==> src/rtl/rename_map_if.sv <==
// Decode, free-list, dispatch, commit and flush signals of the rename stage.
// The master modport is the surrounding pipeline and the slave modport is rename_map.
interface rename_map_if #(
   parameter int unsigned ARCH_REGS = 32,
   parameter int unsigned PHYS_REGS = 128
);
   localparam int unsigned AW = $clog2(ARCH_REGS);
   localparam int unsigned TW = $clog2(PHYS_REGS);

   logic          in_valid;
   logic          in_ready;
   logic [AW-1:0] in_rs1;
   logic [AW-1:0] in_rs2;
   logic [AW-1:0] in_rd;
   logic          in_rd_we;

   logic [TW-1:0] free_tag;
   logic          free_empty;
   logic          free_rd_en;
   logic          free_w_en;
   logic [TW-1:0] free_w_data;

   logic          out_valid;
   logic          out_ready;
   logic [TW-1:0] out_prs1;
   logic [TW-1:0] out_prs2;
   logic          out_rs1_mapped;
   logic          out_rs2_mapped;
   logic [TW-1:0] out_prd;
   logic [TW-1:0] out_old_prd;
   logic          out_old_mapped;
   logic          out_rd_alloc;

   logic          commit_valid;
   logic [AW-1:0] commit_rd;
   logic [TW-1:0] commit_prd;
   logic          flush;

   modport master (
      output in_valid, in_rs1, in_rs2, in_rd, in_rd_we,
      output free_tag, free_empty, out_ready,
      output commit_valid, commit_rd, commit_prd, flush,
      input  in_ready, free_rd_en, free_w_en, free_w_data,
      input  out_valid, out_prs1, out_prs2, out_rs1_mapped, out_rs2_mapped,
      input  out_prd, out_old_prd, out_old_mapped, out_rd_alloc
   );

   modport slave (
      input  in_valid, in_rs1, in_rs2, in_rd, in_rd_we,
      input  free_tag, free_empty, out_ready,
      input  commit_valid, commit_rd, commit_prd, flush,
      output in_ready, free_rd_en, free_w_en, free_w_data,
      output out_valid, out_prs1, out_prs2, out_rs1_mapped, out_rs2_mapped,
      output out_prd, out_old_prd, out_old_mapped, out_rd_alloc
   );
endinterface

==> src/rtl/rename_map.sv <==
// Single-issue register rename: speculative and committed RATs, a free-list pop per
// allocating instruction, tag reclaim at commit and RAT recovery on flush.
module rename_map #(
   parameter int unsigned ARCH_REGS = 32,
   parameter int unsigned PHYS_REGS = 128
) (
   input  logic          clk,
   input  logic          rst,
   rename_map_if.slave   bus
);
   localparam int unsigned AW = $clog2(ARCH_REGS);
   localparam int unsigned TW = $clog2(PHYS_REGS);

   typedef struct packed {
      logic          mapped;
      logic [TW-1:0] tag;
   } rat_entry_t;

   typedef struct packed {
      rat_entry_t    rs1;
      rat_entry_t    rs2;
      rat_entry_t    old;
      logic [TW-1:0] prd;
      logic          alloc;
   } rename_out_t;

   rat_entry_t  spec_rat [ARCH_REGS];
   rat_entry_t  cmt_rat  [ARCH_REGS];
   rename_out_t out_q;
   logic        out_valid_q;

   logic       needs_alloc;
   logic       in_ready_c;
   logic       accept;
   logic       commit_en;
   rat_entry_t cmt_old;
   rat_entry_t alloc_entry;
   rat_entry_t commit_entry;

   // Handshake, pop and reclaim decode; everything here is held inactive during reset.
   assign needs_alloc  = bus.in_rd_we & (bus.in_rd != '0);
   assign in_ready_c   = rst & (!out_valid_q | bus.out_ready) & !bus.flush
                       & (!needs_alloc | !bus.free_empty);
   assign accept       = bus.in_valid & in_ready_c;
   assign commit_en    = bus.commit_valid & (bus.commit_rd != '0);
   assign cmt_old      = cmt_rat[bus.commit_rd];
   assign alloc_entry  = '{mapped: 1'b1, tag: bus.free_tag};
   assign commit_entry = '{mapped: 1'b1, tag: bus.commit_prd};

   assign bus.in_ready    = in_ready_c;
   assign bus.free_rd_en  = accept & needs_alloc;
   assign bus.free_w_en   = commit_en & cmt_old.mapped;
   assign bus.free_w_data = (commit_en & cmt_old.mapped) ? cmt_old.tag : '0;

   // RAT state: commit writes the committed table, flush copies it (with that commit) back.
   always_ff @(posedge clk or negedge rst) begin
      if (!rst) begin
         for (int unsigned i = 0; i < ARCH_REGS; i++) begin
            spec_rat[AW'(i)] <= '0;
            cmt_rat[AW'(i)]  <= '0;
         end
      end else begin
         if (commit_en) cmt_rat[bus.commit_rd] <= commit_entry;
         if (bus.flush) begin
            for (int unsigned i = 0; i < ARCH_REGS; i++) spec_rat[AW'(i)] <= cmt_rat[AW'(i)];
            if (commit_en) spec_rat[bus.commit_rd] <= commit_entry;
         end else if (accept && needs_alloc) begin
            spec_rat[bus.in_rd] <= alloc_entry;
         end
      end
   end

   // Output register: lookups read the RAT before this edge's update, so no bypass.
   always_ff @(posedge clk or negedge rst) begin
      if (!rst) begin
         out_valid_q <= 1'b0;
         out_q       <= '0;
      end else if (bus.flush) begin
         out_valid_q <= 1'b0;
      end else if (accept) begin
         out_valid_q <= 1'b1;
         out_q.rs1   <= spec_rat[bus.in_rs1];
         out_q.rs2   <= spec_rat[bus.in_rs2];
         out_q.old   <= spec_rat[bus.in_rd];
         out_q.prd   <= needs_alloc ? bus.free_tag : '0;
         out_q.alloc <= needs_alloc;
      end else if (bus.out_ready) begin
         out_valid_q <= 1'b0;
      end
   end

   assign bus.out_valid      = out_valid_q;
   assign bus.out_prs1       = out_q.rs1.tag;
   assign bus.out_rs1_mapped = out_q.rs1.mapped;
   assign bus.out_prs2       = out_q.rs2.tag;
   assign bus.out_rs2_mapped = out_q.rs2.mapped;
   assign bus.out_prd        = out_q.prd;
   assign bus.out_old_prd    = out_q.old.tag;
   assign bus.out_old_mapped = out_q.old.mapped;
   assign bus.out_rd_alloc   = out_q.alloc;
endmodule

==> src/flat_wrapper.sv <==
// flat-port wrapper written by rule: the top's interface ports become plain ports
module rename_map_flat 
#(
   parameter int unsigned ARCH_REGS = 32,
   parameter int unsigned PHYS_REGS = 128
)
  (clk, rst, bus_in_valid, bus_in_rs1, bus_in_rs2, bus_in_rd, bus_in_rd_we, bus_free_tag, bus_free_empty, bus_out_ready, bus_commit_valid, bus_commit_rd, bus_commit_prd, bus_flush, bus_in_ready, bus_free_rd_en, bus_free_w_en, bus_free_w_data, bus_out_valid, bus_out_prs1, bus_out_prs2, bus_out_rs1_mapped, bus_out_rs2_mapped, bus_out_prd, bus_out_old_prd, bus_out_old_mapped, bus_out_rd_alloc);
  rename_map_if #(.ARCH_REGS(ARCH_REGS), .PHYS_REGS(PHYS_REGS)) bus_i ();
  input  logic clk;
  input  logic rst;
  input wire logic [$bits(bus_i.in_valid)-1:0] bus_in_valid;
  input wire logic [$bits(bus_i.in_rs1)-1:0] bus_in_rs1;
  input wire logic [$bits(bus_i.in_rs2)-1:0] bus_in_rs2;
  input wire logic [$bits(bus_i.in_rd)-1:0] bus_in_rd;
  input wire logic [$bits(bus_i.in_rd_we)-1:0] bus_in_rd_we;
  input wire logic [$bits(bus_i.free_tag)-1:0] bus_free_tag;
  input wire logic [$bits(bus_i.free_empty)-1:0] bus_free_empty;
  input wire logic [$bits(bus_i.out_ready)-1:0] bus_out_ready;
  input wire logic [$bits(bus_i.commit_valid)-1:0] bus_commit_valid;
  input wire logic [$bits(bus_i.commit_rd)-1:0] bus_commit_rd;
  input wire logic [$bits(bus_i.commit_prd)-1:0] bus_commit_prd;
  input wire logic [$bits(bus_i.flush)-1:0] bus_flush;
  output wire logic [$bits(bus_i.in_ready)-1:0] bus_in_ready;
  output wire logic [$bits(bus_i.free_rd_en)-1:0] bus_free_rd_en;
  output wire logic [$bits(bus_i.free_w_en)-1:0] bus_free_w_en;
  output wire logic [$bits(bus_i.free_w_data)-1:0] bus_free_w_data;
  output wire logic [$bits(bus_i.out_valid)-1:0] bus_out_valid;
  output wire logic [$bits(bus_i.out_prs1)-1:0] bus_out_prs1;
  output wire logic [$bits(bus_i.out_prs2)-1:0] bus_out_prs2;
  output wire logic [$bits(bus_i.out_rs1_mapped)-1:0] bus_out_rs1_mapped;
  output wire logic [$bits(bus_i.out_rs2_mapped)-1:0] bus_out_rs2_mapped;
  output wire logic [$bits(bus_i.out_prd)-1:0] bus_out_prd;
  output wire logic [$bits(bus_i.out_old_prd)-1:0] bus_out_old_prd;
  output wire logic [$bits(bus_i.out_old_mapped)-1:0] bus_out_old_mapped;
  output wire logic [$bits(bus_i.out_rd_alloc)-1:0] bus_out_rd_alloc;
  assign bus_i.in_valid = bus_in_valid;
  assign bus_i.in_rs1 = bus_in_rs1;
  assign bus_i.in_rs2 = bus_in_rs2;
  assign bus_i.in_rd = bus_in_rd;
  assign bus_i.in_rd_we = bus_in_rd_we;
  assign bus_i.free_tag = bus_free_tag;
  assign bus_i.free_empty = bus_free_empty;
  assign bus_i.out_ready = bus_out_ready;
  assign bus_i.commit_valid = bus_commit_valid;
  assign bus_i.commit_rd = bus_commit_rd;
  assign bus_i.commit_prd = bus_commit_prd;
  assign bus_i.flush = bus_flush;
  assign bus_in_ready = bus_i.in_ready;
  assign bus_free_rd_en = bus_i.free_rd_en;
  assign bus_free_w_en = bus_i.free_w_en;
  assign bus_free_w_data = bus_i.free_w_data;
  assign bus_out_valid = bus_i.out_valid;
  assign bus_out_prs1 = bus_i.out_prs1;
  assign bus_out_prs2 = bus_i.out_prs2;
  assign bus_out_rs1_mapped = bus_i.out_rs1_mapped;
  assign bus_out_rs2_mapped = bus_i.out_rs2_mapped;
  assign bus_out_prd = bus_i.out_prd;
  assign bus_out_old_prd = bus_i.out_old_prd;
  assign bus_out_old_mapped = bus_i.out_old_mapped;
  assign bus_out_rd_alloc = bus_i.out_rd_alloc;
  rename_map #(.ARCH_REGS(ARCH_REGS), .PHYS_REGS(PHYS_REGS)) u_core (.clk(clk), .rst(rst), .bus(bus_i));
endmodule
==> config.mk <==
export PLATFORM = ihp-sg13g2
export DESIGN_NAME = rename_map_flat
export DESIGN_NICKNAME = d
export VERILOG_FILES = /design/src/rtl/rename_map_if.sv /design/src/rtl/rename_map.sv /design/src/flat_wrapper.sv
export SDC_FILE = /design/constraint.sdc
export NUM_CORES = 1
export LEC_CHECK = 0
export CAP_MARGIN = 20
export CORE_AREA = 35 35 395 308
export CTS_BUF_LIST = sg13g2_buf_8 sg13g2_buf_16
export DETAILED_ROUTE_END_ITERATION = 7
export DIE_AREA = 0 0 430 343
export DONT_BUFFER_PORTS = 1
export PLACE_DENSITY = 0.75
export SLEW_MARGIN = 30
export SYNTH_ARGS = -nofsm -noshare
export SYNTH_HDL_FRONTEND = slang
export SYNTH_SLANG_ARGS = --single-unit
==> constraint.sdc <==
create_clock -name clk -period 2.1 [get_ports clk]
set_clock_uncertainty 0.2 [all_clocks]
set_input_delay 0.42 -clock clk [delete_from_list [all_inputs] [get_ports clk]]
set_output_delay 0.42 -clock clk [all_outputs]
set_load 0.005 [all_outputs]
### Word-level counts from Yosys, hierarchy flattened

Index checks and enable logic that the tools add are counted.

* order comparisons: 6
* muxes and demuxes: 26
* bitwise operators: 15
* reduce and logical (&&, ||, !) cells: 12

Operator list (number)
* $mux W256: 3
* $bwmux W256: 2
* $bmux W8 S5: 4
* $demux W8 S5: 2
* $mux W8: 10
* $ge A6 B6 Y1 const B: 4
* $not A5 Y6: 4
* $mux W7: 2
* $lt A6 B1 Y1 const B: 2
* $reduce_bool A5 Y1: 2
* $and A1 B1 Y1: 8
* $logic_not A1 Y1: 4
* $logic_and A1 B1 Y1: 3
* $mux W1: 3
* $reduce_bool A3 Y1: 1
* $or A1 B1 Y1: 2
* $reduce_and A2 Y1: 1
* $reduce_bool A2 Y1: 1
* $not A1 Y1: 1

* register bits: 545
* bits of input ports: 42
* output and inout port bits: 43

### Logic depth before layout (Yosys ltp)

Gate-level depths: netlist of run 1.

* depth in word-level cells: 9
* gate-level depth with buffers: 11
* gate-level depth less buffers: 5

### Worst setup path before layout of run 1

No wires, ideal clock.

* path type: in2out
* from: input bus_commit_rd[0]
* to: output bus_free_w_data[2]
* arrival time: 1.365 ns
* required time: 1.480 ns
* path slack: 0.115 ns
* stages: 8
* path buffers: 3
* cells stage by stage: buf_2 -> buf_8 -> buf_4 -> mux4_1 -> nand2_1 -> nand4_1 -> nor4_1 -> nor3_1

* longest elaborated chain between the ends: 6
* elaborated cells on any way between the ends: 8
* those cells by class: 4 x mux; 3 x bitwise; 1 x reduce/logical

Ends and longest elaborated chain
* start, declared: line flat_wrapper.sv:20 `input wire logic [$bits(bus_i.commit_rd)-1:0] bus_commit_rd;`
* $not A5 Y6 (implied by the code): line rename_map.sv:46 `assign cmt_old = cmt_rat[bus.commit_rd];`
* $bmux W8 S5: line rename_map.sv:46
* $mux W8 (implied by the code) (2 in a row): line rename_map.sv:46
* $and A1 B1 Y1: line rename_map.sv:53 `assign bus.free_w_data = (commit_en & cmt_old.mapped) ? cmt_old.tag : '0;`
* $mux W7 *: line rename_map.sv:53
* end, declared: line flat_wrapper.sv:26 `output wire logic [$bits(bus_i.free_w_data)-1:0] bus_free_w_data;`

Mark *: on every way between the ends. The rest lies on a longest branch, timed or not. The select of a mux whose other input is x is not followed.

### Worst setup path in the final report of run 1

* from: register u_core.cmt_rat[207] (netlist bit)
* to: output bus_free_w_data[3]

* longest elaborated chain between the ends: 5

Ends and longest elaborated chain
* start, declared: line rename_map.sv:28 `rat_entry_t cmt_rat [ARCH_REGS];`
* start signal, assigned by index: line rename_map.sv:63 `if (commit_en) cmt_rat[bus.commit_rd] <= commit_entry;`
* $bmux W8 S5: line rename_map.sv:46
* $mux W8 (implied by the code) (2 in a row): line rename_map.sv:46
* $and A1 B1 Y1: line rename_map.sv:53
* $mux W7: line rename_map.sv:53

Every way passes these cells. The select of a mux whose other input is x is not followed.

==> reports/summary.log, run 1 <==
qor: status.result_of_the_run complete, but fails checks
qor: status.violated_checks hold timing, fanout limit, setup timing
qor: die.die_w 430 um
qor: global_route.grt.metal4_usage 0.00715
qor: power_and_ir_drop.power.share.switching 0.205
qor: global_route.grt.total_usage 0.133
qor: synth.synth_top_cell_area_share 0.456
qor: worst_setup_path.crit_slowest_cell sg13g2_mux4_1
qor: power_and_ir_drop.netSwitchingPower 6.74 mW
qor: worst_setup_path.cp_common_cell sg13g2_buf_2
qor: drt.wl_metal2 67100 um
qor: sta.setup_slack -0.174 ns
qor: place.io_buffer_count 0
qor: synth.number_of_instances_in_the_synthesized_netlist 2409
qor: sta.setup_tns -1.35 ns
qor: synth.yosys.area_share.xor_xnor 0
qor: worst_setup_path.start_point_of_the_critical_path u_core.cmt_rat[207]
qor: sta.period_share 1.08
qor: clocking.tritoncts.num_buffers 85
qor: global_route.grt_busiest_layer Metal2
qor: power_and_ir_drop.p_seq_frac 0.547
qor: sta.rsz_0062_raised_after_global_routing true
qor: clocking.tritoncts built
qor: place.gp_congestion 0.576
qor: power_and_ir_drop.p_clk_frac 0.306
qor: power_and_ir_drop.power_report.internal_total 26.2 mW
qor: drt.drt_pass1_iterations 5
qor: synth.yosys_warnings 1
qor: clocking.ctsRootBufferMaster sg13g2_buf_16
qor: layout.most-common-layout-cells sg13g2_mux2_1, sg13g2_dfrbpq_1, sg13g2_mux4_1, sg13g2_buf_1, sg13g2_buf_16
qor: synth.net_count_of_the_mapped_netlist 2451
qor: synth.synth_top_area_cell sg13g2_dfrbpq_1
qor: drt.postRouteWirelength 155000 um
qor: layout.syn_to_final_growth 6.75%
qor: drt.routed_wire_length_on_metal3 77200 um
qor: worst_setup_path.cp-start-kind register
qor: worst_setup_path.critical_path_buf_inv_count 3
qor: drt.wl_metal4 8930 um
qor: layout.layout_commonest_cell sg13g2_mux2_1
qor: sta.setup_viol_count_final 8
qor: drt.antenna_left 0
qor: worst_setup_path.worstPathCellList mux4_1 -> nand3_1 -> o21ai_1 -> buf_2 -> nor4_2 -> buf_2 -> nor3_1 -> buf_4
qor: drt.iteration_0_drc_markers 1995
qor: layout.antenna_cells 0
qor: worst_setup_path.crit_path_max_fanout 8
qor: synth.synth_compound_area_frac 0.0324
qor: global_route.globalRoutemetal2Util 0.281
qor: clocking.insertion_delay 0.34 ns
qor: synth.ys_top_cells_by_area sg13g2_dfrbpq_1, sg13g2_mux2_1, sg13g2_mux4_1
qor: power_and_ir_drop.comb_power_share 0.147
qor: power_and_ir_drop.maximum_vdd_drop 9.88 mV
qor: sta.hold-worst-slack -0.00910 ns
qor: worst_setup_path.timing.critical_path.to_type output port
qor: drt.vias_per_cell 8.87
qor: global_route.gr-total-overflow 0
qor: worst_setup_path.crit_path_max_incr_delay 0.27 ns
qor: clocking.number_of_clock_sinks 537
qor: job.drv_cap 0
qor: die.initial_utilization 0.598
qor: synth.post_synth_design_cell_area 57700 um2
qor: clocking.cts-htree-levels 4
qor: clocking.clk_path_buf_depth 3
qor: clocking.cts.clk_slew.worst_paths 0.03 ns
qor: sta.worstMarginPinSlew 0.421 ns
qor: sta.max_fanout_violation_count 1
qor: worst_setup_path.crit_family buffers and inverters
qor: worst_setup_path.crit_path_arrival_time 1.65 ns
qor: drt.dr_total_vias 22500
qor: power_and_ir_drop.pwr_density_cell 534 nW/um2
qor: die.well_tap_count 0
qor: synth.synth.area.mux_share 0.378
qor: global_route.metal3_usage 0.243
qor: die.placement_rows 71
qor: power_and_ir_drop.p_leak 2690 nW
qor: sta.timing_max_transition_violations_final 0
qor: die.io_pins 85
qor: synth.synth_sequential_area_ratio 0.456
qor: global_route.first_global_vias 22800
qor: place.dp.final_hpwl 112000 um
qor: synth.synth.lib_cells_used.distinct 36
qor: hold_path.holdCritPathClass primary input to register
qor: synth.synth_simple_gate_area_frac 0.0664
qor: synth.synth-main-ff-cell sg13g2_dfrbpq_1
qor: global_route.antenna_found_initial 0
qor: drt.drc_errors 0
qor: worst_setup_path.criticalPathCategory register to output port
qor: sta.min_period 2.27 ns
qor: worst_setup_path.r2r_start u_core.bus.out_valid
qor: die.die-height 343 um
qor: synth.synthesis.area_per_instance 24.0 um2
qor: sta.slew-limit-headroom 0.832
qor: synth.ys_seq_elements 537
qor: power_and_ir_drop.p_total 32.9 mW
qor: global_route.grt_first_pass_wirelength 214000 um
qor: die.die_area 147000 um2
qor: hold_path.worstHoldStart bus_flush
qor: worst_setup_path.worstPathRequired 1.48 ns
qor: global_route.pin_count_of_the_biggest_net_entering_global_routing 72
qor: synth.synth_comb_area_leader multiplexers
qor: sta.fmax 440 MHz
qor: layout.post_route_cells_drive_above_1_share 0.102
qor: layout.layout.nets 2571
qor: drt.wl_per_cell 61.0 um
qor: die.core 96500 um2
qor: sta.timing_hold_violations_final 4
-- what timing repair did --
item                                    CTS  global route
setup buffers                             0             1
endpoints found under the setup margin    8            10
hold buffers                              4             0
gates resized for setup                   1             5
pin swaps                                 0             3
endpoints found under the hold margin     4             0
-- per-layer routing --
layer	part of all wire	vias up
Metal1	-	9880
Metal4	0.058	110
Metal5	0.011	-
Metal3	0.50	1122
Metal2	0.43	11400
-- kinds of logic after synthesis --
group | count (synthesis)
AOI/OAI and AO/OA | 182
muxes | 940
DFF | 537
and+or+nand+nor | 414
buffers and inverters | 336
-- flip-flops by register name, summed over array words and instances (netlist names), 7 cells and up --
register                cells
u_core.bus.out_prs2         7
u_core.cmt_rat            248
u_core.bus.out_prs1         7
u_core.bus.out_old_prd      7
u_core.spec_rat           256
u_core.bus.out_prd          7
-- power by group through the flow --
stage	sequential (mW)	combinational (mW)	clock, mW
floorplan	17.4	3.69	0
global placement	18.0	4.57	0
detailed placement	18.0	4.64	0
CTS	18.0	4.71	10.0
global route	18.2	5.05	10.4
finish	18.0	4.83	10.1
-- per-stage QoR --
stage / std cells / setup slack (ns) / hold WS (ns) / util / cell area, um2
2_1_floorplan: 2409 / 0.115 / 0.0698 / - / 57700
3_3_place_gp: 2437 / -0.420 / 0.0884 / 0.592 / 57100
3_5_place_dp: 2437 / -0.438 / 0.0939 / 0.592 / 57100
4_1_cts: 2540 / -0.265 / 0.000357 / 0.639 / 61600
5_1_grt: 2541 / -0.411 / 0.00853 / 0.639 / 61600
6_report: 2541 / -0.174 / -0.00910 / 0.639 / 61600
-- path summary, 6_finish.rpt --
kind | end | slack, ns | depth (start not counted)
worst max register to register | u_core.spec_rat[53] | 0.32 | 7
worst max-delay path | bus_free_w_data[3] | -0.17 | 8
min in group asynchronous | u_core.cmt_rat[58] | 0.15 | 2
worst min register to register | u_core.spec_rat[253] | 0.11 | 1
worst min-delay path | u_core.spec_rat[248] | -0.009 | 1
max in group asynchronous | u_core.bus.out_old_prd[6] | 0.33 | 6
-- cell type report --
class | count | area (um2)
inverter | 40 | 227
multi-input combinational | 1536 | 27600
clock buffer | 98 | 4450
timing repair buffer | 329 | 3080
sequential | 537 | 26300
fill | 4214 | 34800
clock inverter | 1 | 5.44
-- Yosys cell counts (10+ instances only) --
master / n
sg13g2_a22oi_1: 67
sg13g2_nor4_2: 15
sg13g2_nand3_1: 31
sg13g2_mux2_1: 700
sg13g2_buf_2: 74
sg13g2_and2_1: 13
sg13g2_nand2_1: 86
sg13g2_nor2b_1: 23
sg13g2_o21ai_1: 85
sg13g2_buf_4: 82
sg13g2_mux4_1: 240
sg13g2_a21oi_1: 10
sg13g2_nor3_1: 19
sg13g2_nor2_1: 86
sg13g2_nand3b_1: 15
sg13g2_nand2b_1: 40
sg13g2_dfrbpq_1: 537
sg13g2_or2_1: 25
sg13g2_buf_8: 41
sg13g2_inv_1: 35
sg13g2_nand4_1: 36
sg13g2_a221oi_1: 13
sg13g2_buf_1: 96
Note: power is estimated with default switching activity, not from simulation.
==> inputs of run 2 (changes only) <==
- ABC_AREA: unset -> 1
- CELL_PAD_IN_SITES_DETAIL_PLACEMENT: unset -> 1
- CELL_PAD_IN_SITES_GLOBAL_PLACEMENT: unset -> 2
- CORE_AREA: 35 35 395 308 -> 35 35 471 365
- CTS_CLUSTER_DIAMETER: unset -> 200
- DIE_AREA: 0 0 430 343 -> 0 0 506 400
- PLACE_DENSITY: 0.75 -> 0.78
==> run 2 against run 1 <==
Net effect:
- the run ends with fanout limit, setup timing unresolved
- routed wire length increased by 37%
- first-iteration DRC count grew 30%
- utilization fell by 17 points
- final area up 8.8%
- combinational power fell by 19%
- synthesized area grew 0.35%
==> reports/summary.log, run 2 <==
qor: drt.wl_per_cell 46.0 um
qor: global_route.pin_count_of_the_biggest_net_entering_global_routing 291
qor: synth.synth_top_area_cell sg13g2_dfrbpq_1
qor: clocking.cts.clk_slew.worst_paths 0.03 ns
qor: place.dp.final_hpwl 166000 um
qor: job.drv_cap 0
qor: layout.layout_commonest_cell sg13g2_nand2_1
qor: clocking.number_of_clock_sinks 537
qor: synth.net_count_of_the_mapped_netlist 4173
qor: die.placement_rows 86
qor: clocking.clk_path_buf_depth 3
qor: drt.vias_per_cell 7.29
qor: drt.postRouteWirelength 212000 um
qor: synth.synthesis.area_per_instance 14.0 um2
qor: worst_setup_path.r2r_start u_core.bus.out_valid
qor: hold_path.holdCritPathClass primary input to asynchronous set/reset pin
qor: clocking.cts-htree-levels 4
qor: worst_setup_path.r2r_cells 11
qor: synth.ys_top_cells_by_area sg13g2_dfrbpq_1, sg13g2_nand2_1, sg13g2_a22oi_1
qor: power_and_ir_drop.p_leak 4660 nW
qor: drt.drc_errors 0
qor: worst_setup_path.r2r_setup_slack 0.30 ns
qor: worst_setup_path.timing.critical_path.to_type output port
qor: drt.antenna_left 0
qor: synth.post_synth_design_cell_area 57900 um2
qor: sta.hold-worst-slack 0.0149 ns
qor: place.post_dp_cell_area 61500 um2
qor: drt.dr_total_vias 33500
qor: global_route.antenna_found_initial 0
qor: synth.number_of_instances_in_the_synthesized_netlist 4131
qor: global_route.grt_first_pass_wirelength 293000 um
qor: global_route.first_global_vias 33100
qor: layout.largest_register_ffs 256
qor: layout.post_route_cells_drive_above_1_share 0.133
qor: sta.max_fanout_violation_count 1
qor: layout.regMostFlops u_core.spec_rat
qor: synth.yosys.cell_count.top_type sg13g2_nand2_1
qor: worst_setup_path.criticalPathCategory primary input to output port
qor: power_and_ir_drop.maximum_vdd_drop 13.9 mV
qor: layout.top_regs u_core.spec_rat x256, u_core.cmt_rat x248
qor: worst_setup_path.crit_path_max_fanout 8
qor: global_route.grt.total_usage 0.131
qor: sta.worstMarginPinSlew 0.450 ns
qor: drt.iteration_0_drc_markers 2588
qor: die.die-height 400 um
qor: die.initial_utilization 0.409
qor: die.well_tap_count 0
qor: status.violated_checks fanout limit, setup timing
qor: global_route.gr-total-overflow 0
qor: synth.synth_commonest_cells sg13g2_nand2_1, sg13g2_dfrbpq_1, sg13g2_a22oi_1
qor: sta.rsz_0062_raised_after_global_routing true
qor: worst_setup_path.crit_path_arrival_time 1.52 ns
qor: clocking.tritoncts built
qor: place.io_buffer_count 0
qor: worst_setup_path.worstPathRequired 1.48 ns
qor: sta.setup_viol_count_final 1
qor: clocking.insertion_delay 0.35 ns
qor: sta.setup_slack -0.0396 ns
qor: clocking.ctsRootBufferMaster sg13g2_buf_16
qor: die.core 142000 um2
qor: power_and_ir_drop.p_total 31.1 mW
qor: clocking.tritoncts.num_buffers 85
qor: status.result_of_the_run complete, but fails checks
qor: worst_setup_path.cp-start-kind primary input
qor: synth.synth-main-ff-cell sg13g2_dfrbpq_1
qor: die.die_area 202000 um2
qor: sta.slew-limit-headroom 0.821
qor: sta.fmax 467 MHz
qor: synth.synth.lib_cells_used.distinct 26
qor: sta.min_period 2.14 ns
qor: sta.timing_max_transition_violations_final 0
qor: worst_setup_path.regToRegEndpoint u_core.spec_rat[101]
qor: die.die_w 506 um
qor: sta.period_share 1.02
qor: power_and_ir_drop.pwr_density_cell 464 nW/um2
qor: synth.synth_sequential_area_ratio 0.454
qor: synth.ys_seq_elements 537
qor: synth.synth_top_cell_area_share 0.454
qor: drt.drt_pass1_iterations 5
qor: layout.syn_to_final_growth 15.7%
qor: layout.antenna_cells 0
qor: synth.yosys_warnings 1
qor: layout.layout.nets 4634
qor: layout.most-common-layout-cells sg13g2_nand2_1, sg13g2_dfrbpq_1, sg13g2_a22oi_1, sg13g2_o21ai_1, sg13g2_nand3_1
qor: die.io_pins 85
qor: layout.final_area 67000 um2
qor: place.gp_congestion 0.523
qor: sta.timing_hold_violations_final 0
-- run 2: cell types whose count changed after synthesis, moves of 25 or more --
cell,before,now
sg13g2_inv_1,35,220
sg13g2_nor2_1,86,120
sg13g2_buf_1,96,142
sg13g2_mux2_1,700,0
sg13g2_mux4_1,240,0
sg13g2_nand4_1,36,1
sg13g2_a22oi_1,67,484
sg13g2_o21ai_1,85,465
sg13g2_nand2_1,86,1129
sg13g2_a21oi_1,10,158
sg13g2_or2_1,25,0
sg13g2_nand3_1,31,416
sg13g2_buf_2,74,130
-- run 2: worst max path at each step --
| stage | from | to | cells after the start |
|---|---|---|---|
| 2_1_floorplan | bus_commit_rd[1] | bus_free_w_data[6] | 12 |
| 3_3_place_gp | rst | u_core.spec_rat[227] | 14 |
| 3_5_place_dp | rst | u_core.spec_rat[172] | 14 |
| 4_1_cts | rst | bus_free_rd_en | 11 |
| 5_1_grt | bus_commit_rd[1] | bus_free_w_data[6] | 12 |
| 6_report | bus_commit_rd[1] | bus_free_w_data[6] | 12 |
-- run 2: kinds of logic after synthesis --
logic type             share of synthesized area
AO/OA/AOI/OAI                              0.193
buffers and inverters                      0.105
flip-flops                                 0.454
AND/OR/NAND/NOR                            0.247
-- run 2: power by group --
| group | switching [mW] | internal (mW) | total, mW |
|---|---|---|---|
| registers | 1.03 | 15.9 | 16.9 |
| clock network | 3.46 | 6.77 | 10.2 |
| logic | 2.49 | 1.43 | 3.92 |
-- run 2: area by class of cell --
type | count | area, um2
fill | 9876 | 74600
sequential | 537 | 26300
clock inverter | 1 | 5.44
inverter | 232 | 1360
multi-input combinational | 2945 | 25900
timing repair buffer | 791 | 9070
clock buffer | 98 | 4450
-- run 2: timing repair --
item,in CTS,in global routing
setup buffers,24,3
setup endpoints to repair,284,220
pin swaps,25,17
resized for setup,106,44
endpoints found under the hold margin,8,0
gates cloned,0,0
hold buffers,8,0
-- run 2: critical path, stage by stage --
cell            delay [ns]
sg13g2_nand2_2        0.04
sg13g2_inv_4          0.06
sg13g2_buf_16         0.09
sg13g2_buf_16         0.08
sg13g2_buf_2          0.11
sg13g2_a22oi_1        0.12
sg13g2_nand2_1        0.10
sg13g2_nand2_2        0.07
sg13g2_nand2_2        0.05
sg13g2_nor2_2         0.06
sg13g2_nand3_1        0.16
sg13g2_nor2b_2        0.15
-- run 2: per-stage QoR --
step                 util  setup WS, ns  setup TNS (ns)  cells
CTS                 0.472        -0.112           -1.83   4605
finish              0.473       -0.0396         -0.0396   4604
floorplan               -         0.189               0   4131
global placement    0.434        -0.608         -163.94   4478
detailed placement  0.434        -0.732         -193.63   4478
global route        0.473        -0.126          -0.831   4604
-- run 2: routing by layer --
layer | GRT usage | up-vias | wire length, um
Metal4 | 0.00449 | 47 | 10700
Metal1 | - | 15400 | -
Metal3 | 0.227 | 1317 | 101000
Metal5 | 0.000828 | - | 732
Metal2 | 0.298 | 16700 | 99100
==> inputs of run 3 (changes only) <==
- CORE_AREA: 35 35 471 365 -> 18 18 454 348
- DIE_AREA: 0 0 506 400 -> 0 0 472 366
- SETUP_SLACK_MARGIN: unset -> 0.05
==> run 3 against run 2 <==
Net effect:
- the flow still finishes with violations (fanout limit, setup timing)
- combinational power is 2% higher
- final area is 0.77% higher
- worst hold slack worse by 0.010 ns
- setup slack worse by 0.068 ns
- sequential share of layout area is 0.30 points lower
- total power is 0.38% higher
- register-to-register slack better by 0.05 ns
- cell count is 0.87% higher
- count of clock-buffer cells in the layout stayed put
- critical path type unchanged
- largest power group unchanged
- highest routed layer unchanged
==> reports/summary.log, run 3 (synthesis gave the netlist of run 2 again) <==
qor: status.result_of_the_run complete, but fails checks
qor: status.violated_checks fanout limit, setup timing
qor: job.drv_cap 0
qor: layout.post_route_cells_drive_above_1_share 0.136
qor: global_route.first_global_vias 33700
qor: sta.timing_hold_violations_final 0
qor: global_route.pin_count_of_the_biggest_net_entering_global_routing 291
qor: power_and_ir_drop.p_clk_frac 0.330
qor: drt.wl_metal2 95300 um
qor: die.die_w 472 um
qor: sta.setup_tns -0.389 ns
qor: clocking.insertion_delay 0.35 ns
qor: die.core 143000 um2
qor: place.post_dp_cell_area 61700 um2
qor: worst_setup_path.crit_path_max_fanout 8
qor: global_route.antenna_found_initial 0
qor: layout.layout_commonest_cell sg13g2_nand2_1
qor: place.dp.final_hpwl 167000 um
qor: layout.largest_register_ffs 256
qor: place.placed_cells_incl_taps 4512
qor: layout.top_regs u_core.spec_rat x256, u_core.cmt_rat x248
qor: drt.drc_errors 0
qor: clocking.cts-htree-levels 4
qor: sta.max_fanout_violation_count 2
qor: sta.setup_slack -0.108 ns
qor: layout.fillers 9923
qor: clocking.cts.clk_slew.worst_paths 0.02 ns
qor: layout.syn_to_final_growth 16.6%
qor: drt.routed_wire_length_on_metal3 106000 um
qor: die.initial_utilization 0.405
qor: die.die_area 173000 um2
qor: die.placement_rows 87
qor: global_route.grt_first_pass_wirelength 298000 um
qor: worst_setup_path.worstPathRequired 1.48 ns
qor: power_and_ir_drop.comb_power_share 0.128
qor: layout.final_cells 4644
qor: global_route.gr-total-overflow 0
qor: worst_setup_path.cp-start-kind primary input
qor: sta.rsz_0062_raised_after_global_routing true
qor: layout.regMostFlops u_core.spec_rat
qor: layout.layout.nets 4666
qor: power_and_ir_drop.p_leak 4730 nW
qor: drt.antenna_left 0
qor: power_and_ir_drop.power.share.switching 0.226
qor: global_route.grt.total_usage 0.157
qor: drt.vias_per_cell 7.25
qor: worst_setup_path.crit_path_arrival_time 1.59 ns
qor: sta.timing_max_transition_violations_final 0
qor: drt.wl_metal4 12000 um
qor: hold_path.holdCritPathClass primary input to asynchronous set/reset pin
qor: place.gp_congestion 0.544
qor: power_and_ir_drop.netSwitchingPower 7.05 mW
qor: clocking.number_of_clock_sinks 537
qor: die.io_pins 85
qor: drt.drt_pass1_iterations 7
qor: clocking.clk_path_buf_depth 3
qor: clocking.tritoncts built
qor: worst_setup_path.criticalPathCategory primary input to output port
qor: layout.most-common-layout-cells sg13g2_nand2_1, sg13g2_dfrbpq_1, sg13g2_a22oi_1, sg13g2_o21ai_1, sg13g2_buf_1
qor: power_and_ir_drop.power_report.internal_total 24.1 mW
qor: power_and_ir_drop.pwr_density_cell 462 nW/um2
qor: worst_setup_path.r2r_cells 11
qor: sta.fmax 453 MHz
qor: sta.slew-limit-headroom 0.779
qor: clocking.ctsRootBufferMaster sg13g2_buf_16
qor: layout.final_area 67600 um2
qor: sta.period_share 1.05
qor: sta.min_period 2.21 ns
qor: drt.wl_per_cell 46.3 um
qor: drt.iteration_0_drc_markers 2540
qor: die.well_tap_count 0
qor: drt.postRouteWirelength 215000 um
qor: drt.dr_total_vias 33700
qor: die.die-height 366 um
qor: sta.worstMarginPinSlew 0.554 ns
qor: place.dpl_worst_slack -0.735 ns
qor: clocking.tritoncts.num_buffers 85
qor: power_and_ir_drop.maximum_vdd_drop 11.3 mV
qor: power_and_ir_drop.p_seq_frac 0.542
qor: place.io_buffer_count 0
qor: sta.setup_viol_count_final 7
qor: worst_setup_path.timing.critical_path.to_type output port
run 3: layer usage:
metal   part of all wire  vias to the layer above  track usage
Metal1                 -                    15500            -
Metal2              0.44                    16800        0.341
Metal3              0.49                     1283        0.280
Metal4             0.056                       62       0.0100
Metal5            0.0089                        -      0.00356
run 3: power by group through the flow:
stage / registers [mW] / clock network [mW] / logic (mW)
floorplan: 16.4 / 0 / 2.23
global placement: 17.0 / 0 / 3.64
detailed placement: 17.0 / 0 / 3.73
CTS: 16.9 / 10.2 / 3.86
global route: 17.0 / 10.6 / 4.33
finish: 16.9 / 10.3 / 3.99
run 3: final timing paths:
kind | start | to | slack [ns]
max | bus_commit_rd[1] | bus_free_w_data[1] | -0.11
min | rst | u_core.bus.out_prd[3] | 0.004
max reg2reg | u_core.bus.out_valid | u_core.spec_rat[0] | 0.35
min reg2reg | u_core.spec_rat[252] | u_core.spec_rat[252] | 0.10
max in group asynchronous | rst | u_core.cmt_rat[165] | 0.16
min in group clk | bus_in_rs1[3] | u_core.bus.out_prs1[1] | 0.08
run 3: timing repair:
item | in CTS | in global routing
endpoints found under the hold margin | 8 | 0
hold buffers | 8 | 0
gates resized for setup | 107 | 44
pin swaps | 36 | 31
setup buffers | 14 | 6
endpoints found under the setup margin | 283 | 39
run 3: layout make-up:
type / count / area (um2) / area share
inverters: 232 / 1350 / 0.0200
clock buffers: 98 / 4450 / 0.0658
flip-flops and latches: 537 / 26300 / 0.389
diodes: 8 / 43.5 / 0.000645
repair buffers: 823 / 9570 / 0.142
clock inverters: 1 / 5.44 / 0.0000806
multi-input cells: 2945 / 25800 / 0.382
run 3: per-stage QoR:
stage,power [mW],util,hold slack [ns]
2_1_floorplan,18.7,-,0.0702
5_1_grt,31.9,0.472,0.00696
4_1_cts,31.0,0.469,0.0300
6_report,31.2,0.472,0.00438
3_3_place_gp,20.6,0.431,0.0900
3_5_place_dp,20.7,0.431,0.0909
run 3: worst max-delay path: stages:
cell and delay [ns]:
sg13g2_nand2_2 0.04, sg13g2_inv_4 0.03, sg13g2_buf_16 0.09, sg13g2_buf_2 0.11
sg13g2_a22oi_1 0.09, sg13g2_nand2_1 0.15, sg13g2_nand2_2 0.12, sg13g2_nand2_1 0.07
sg13g2_nor3_1 0.12, sg13g2_buf_2 0.16, sg13g2_nand2_2 0.08, sg13g2_nor2b_2 0.09
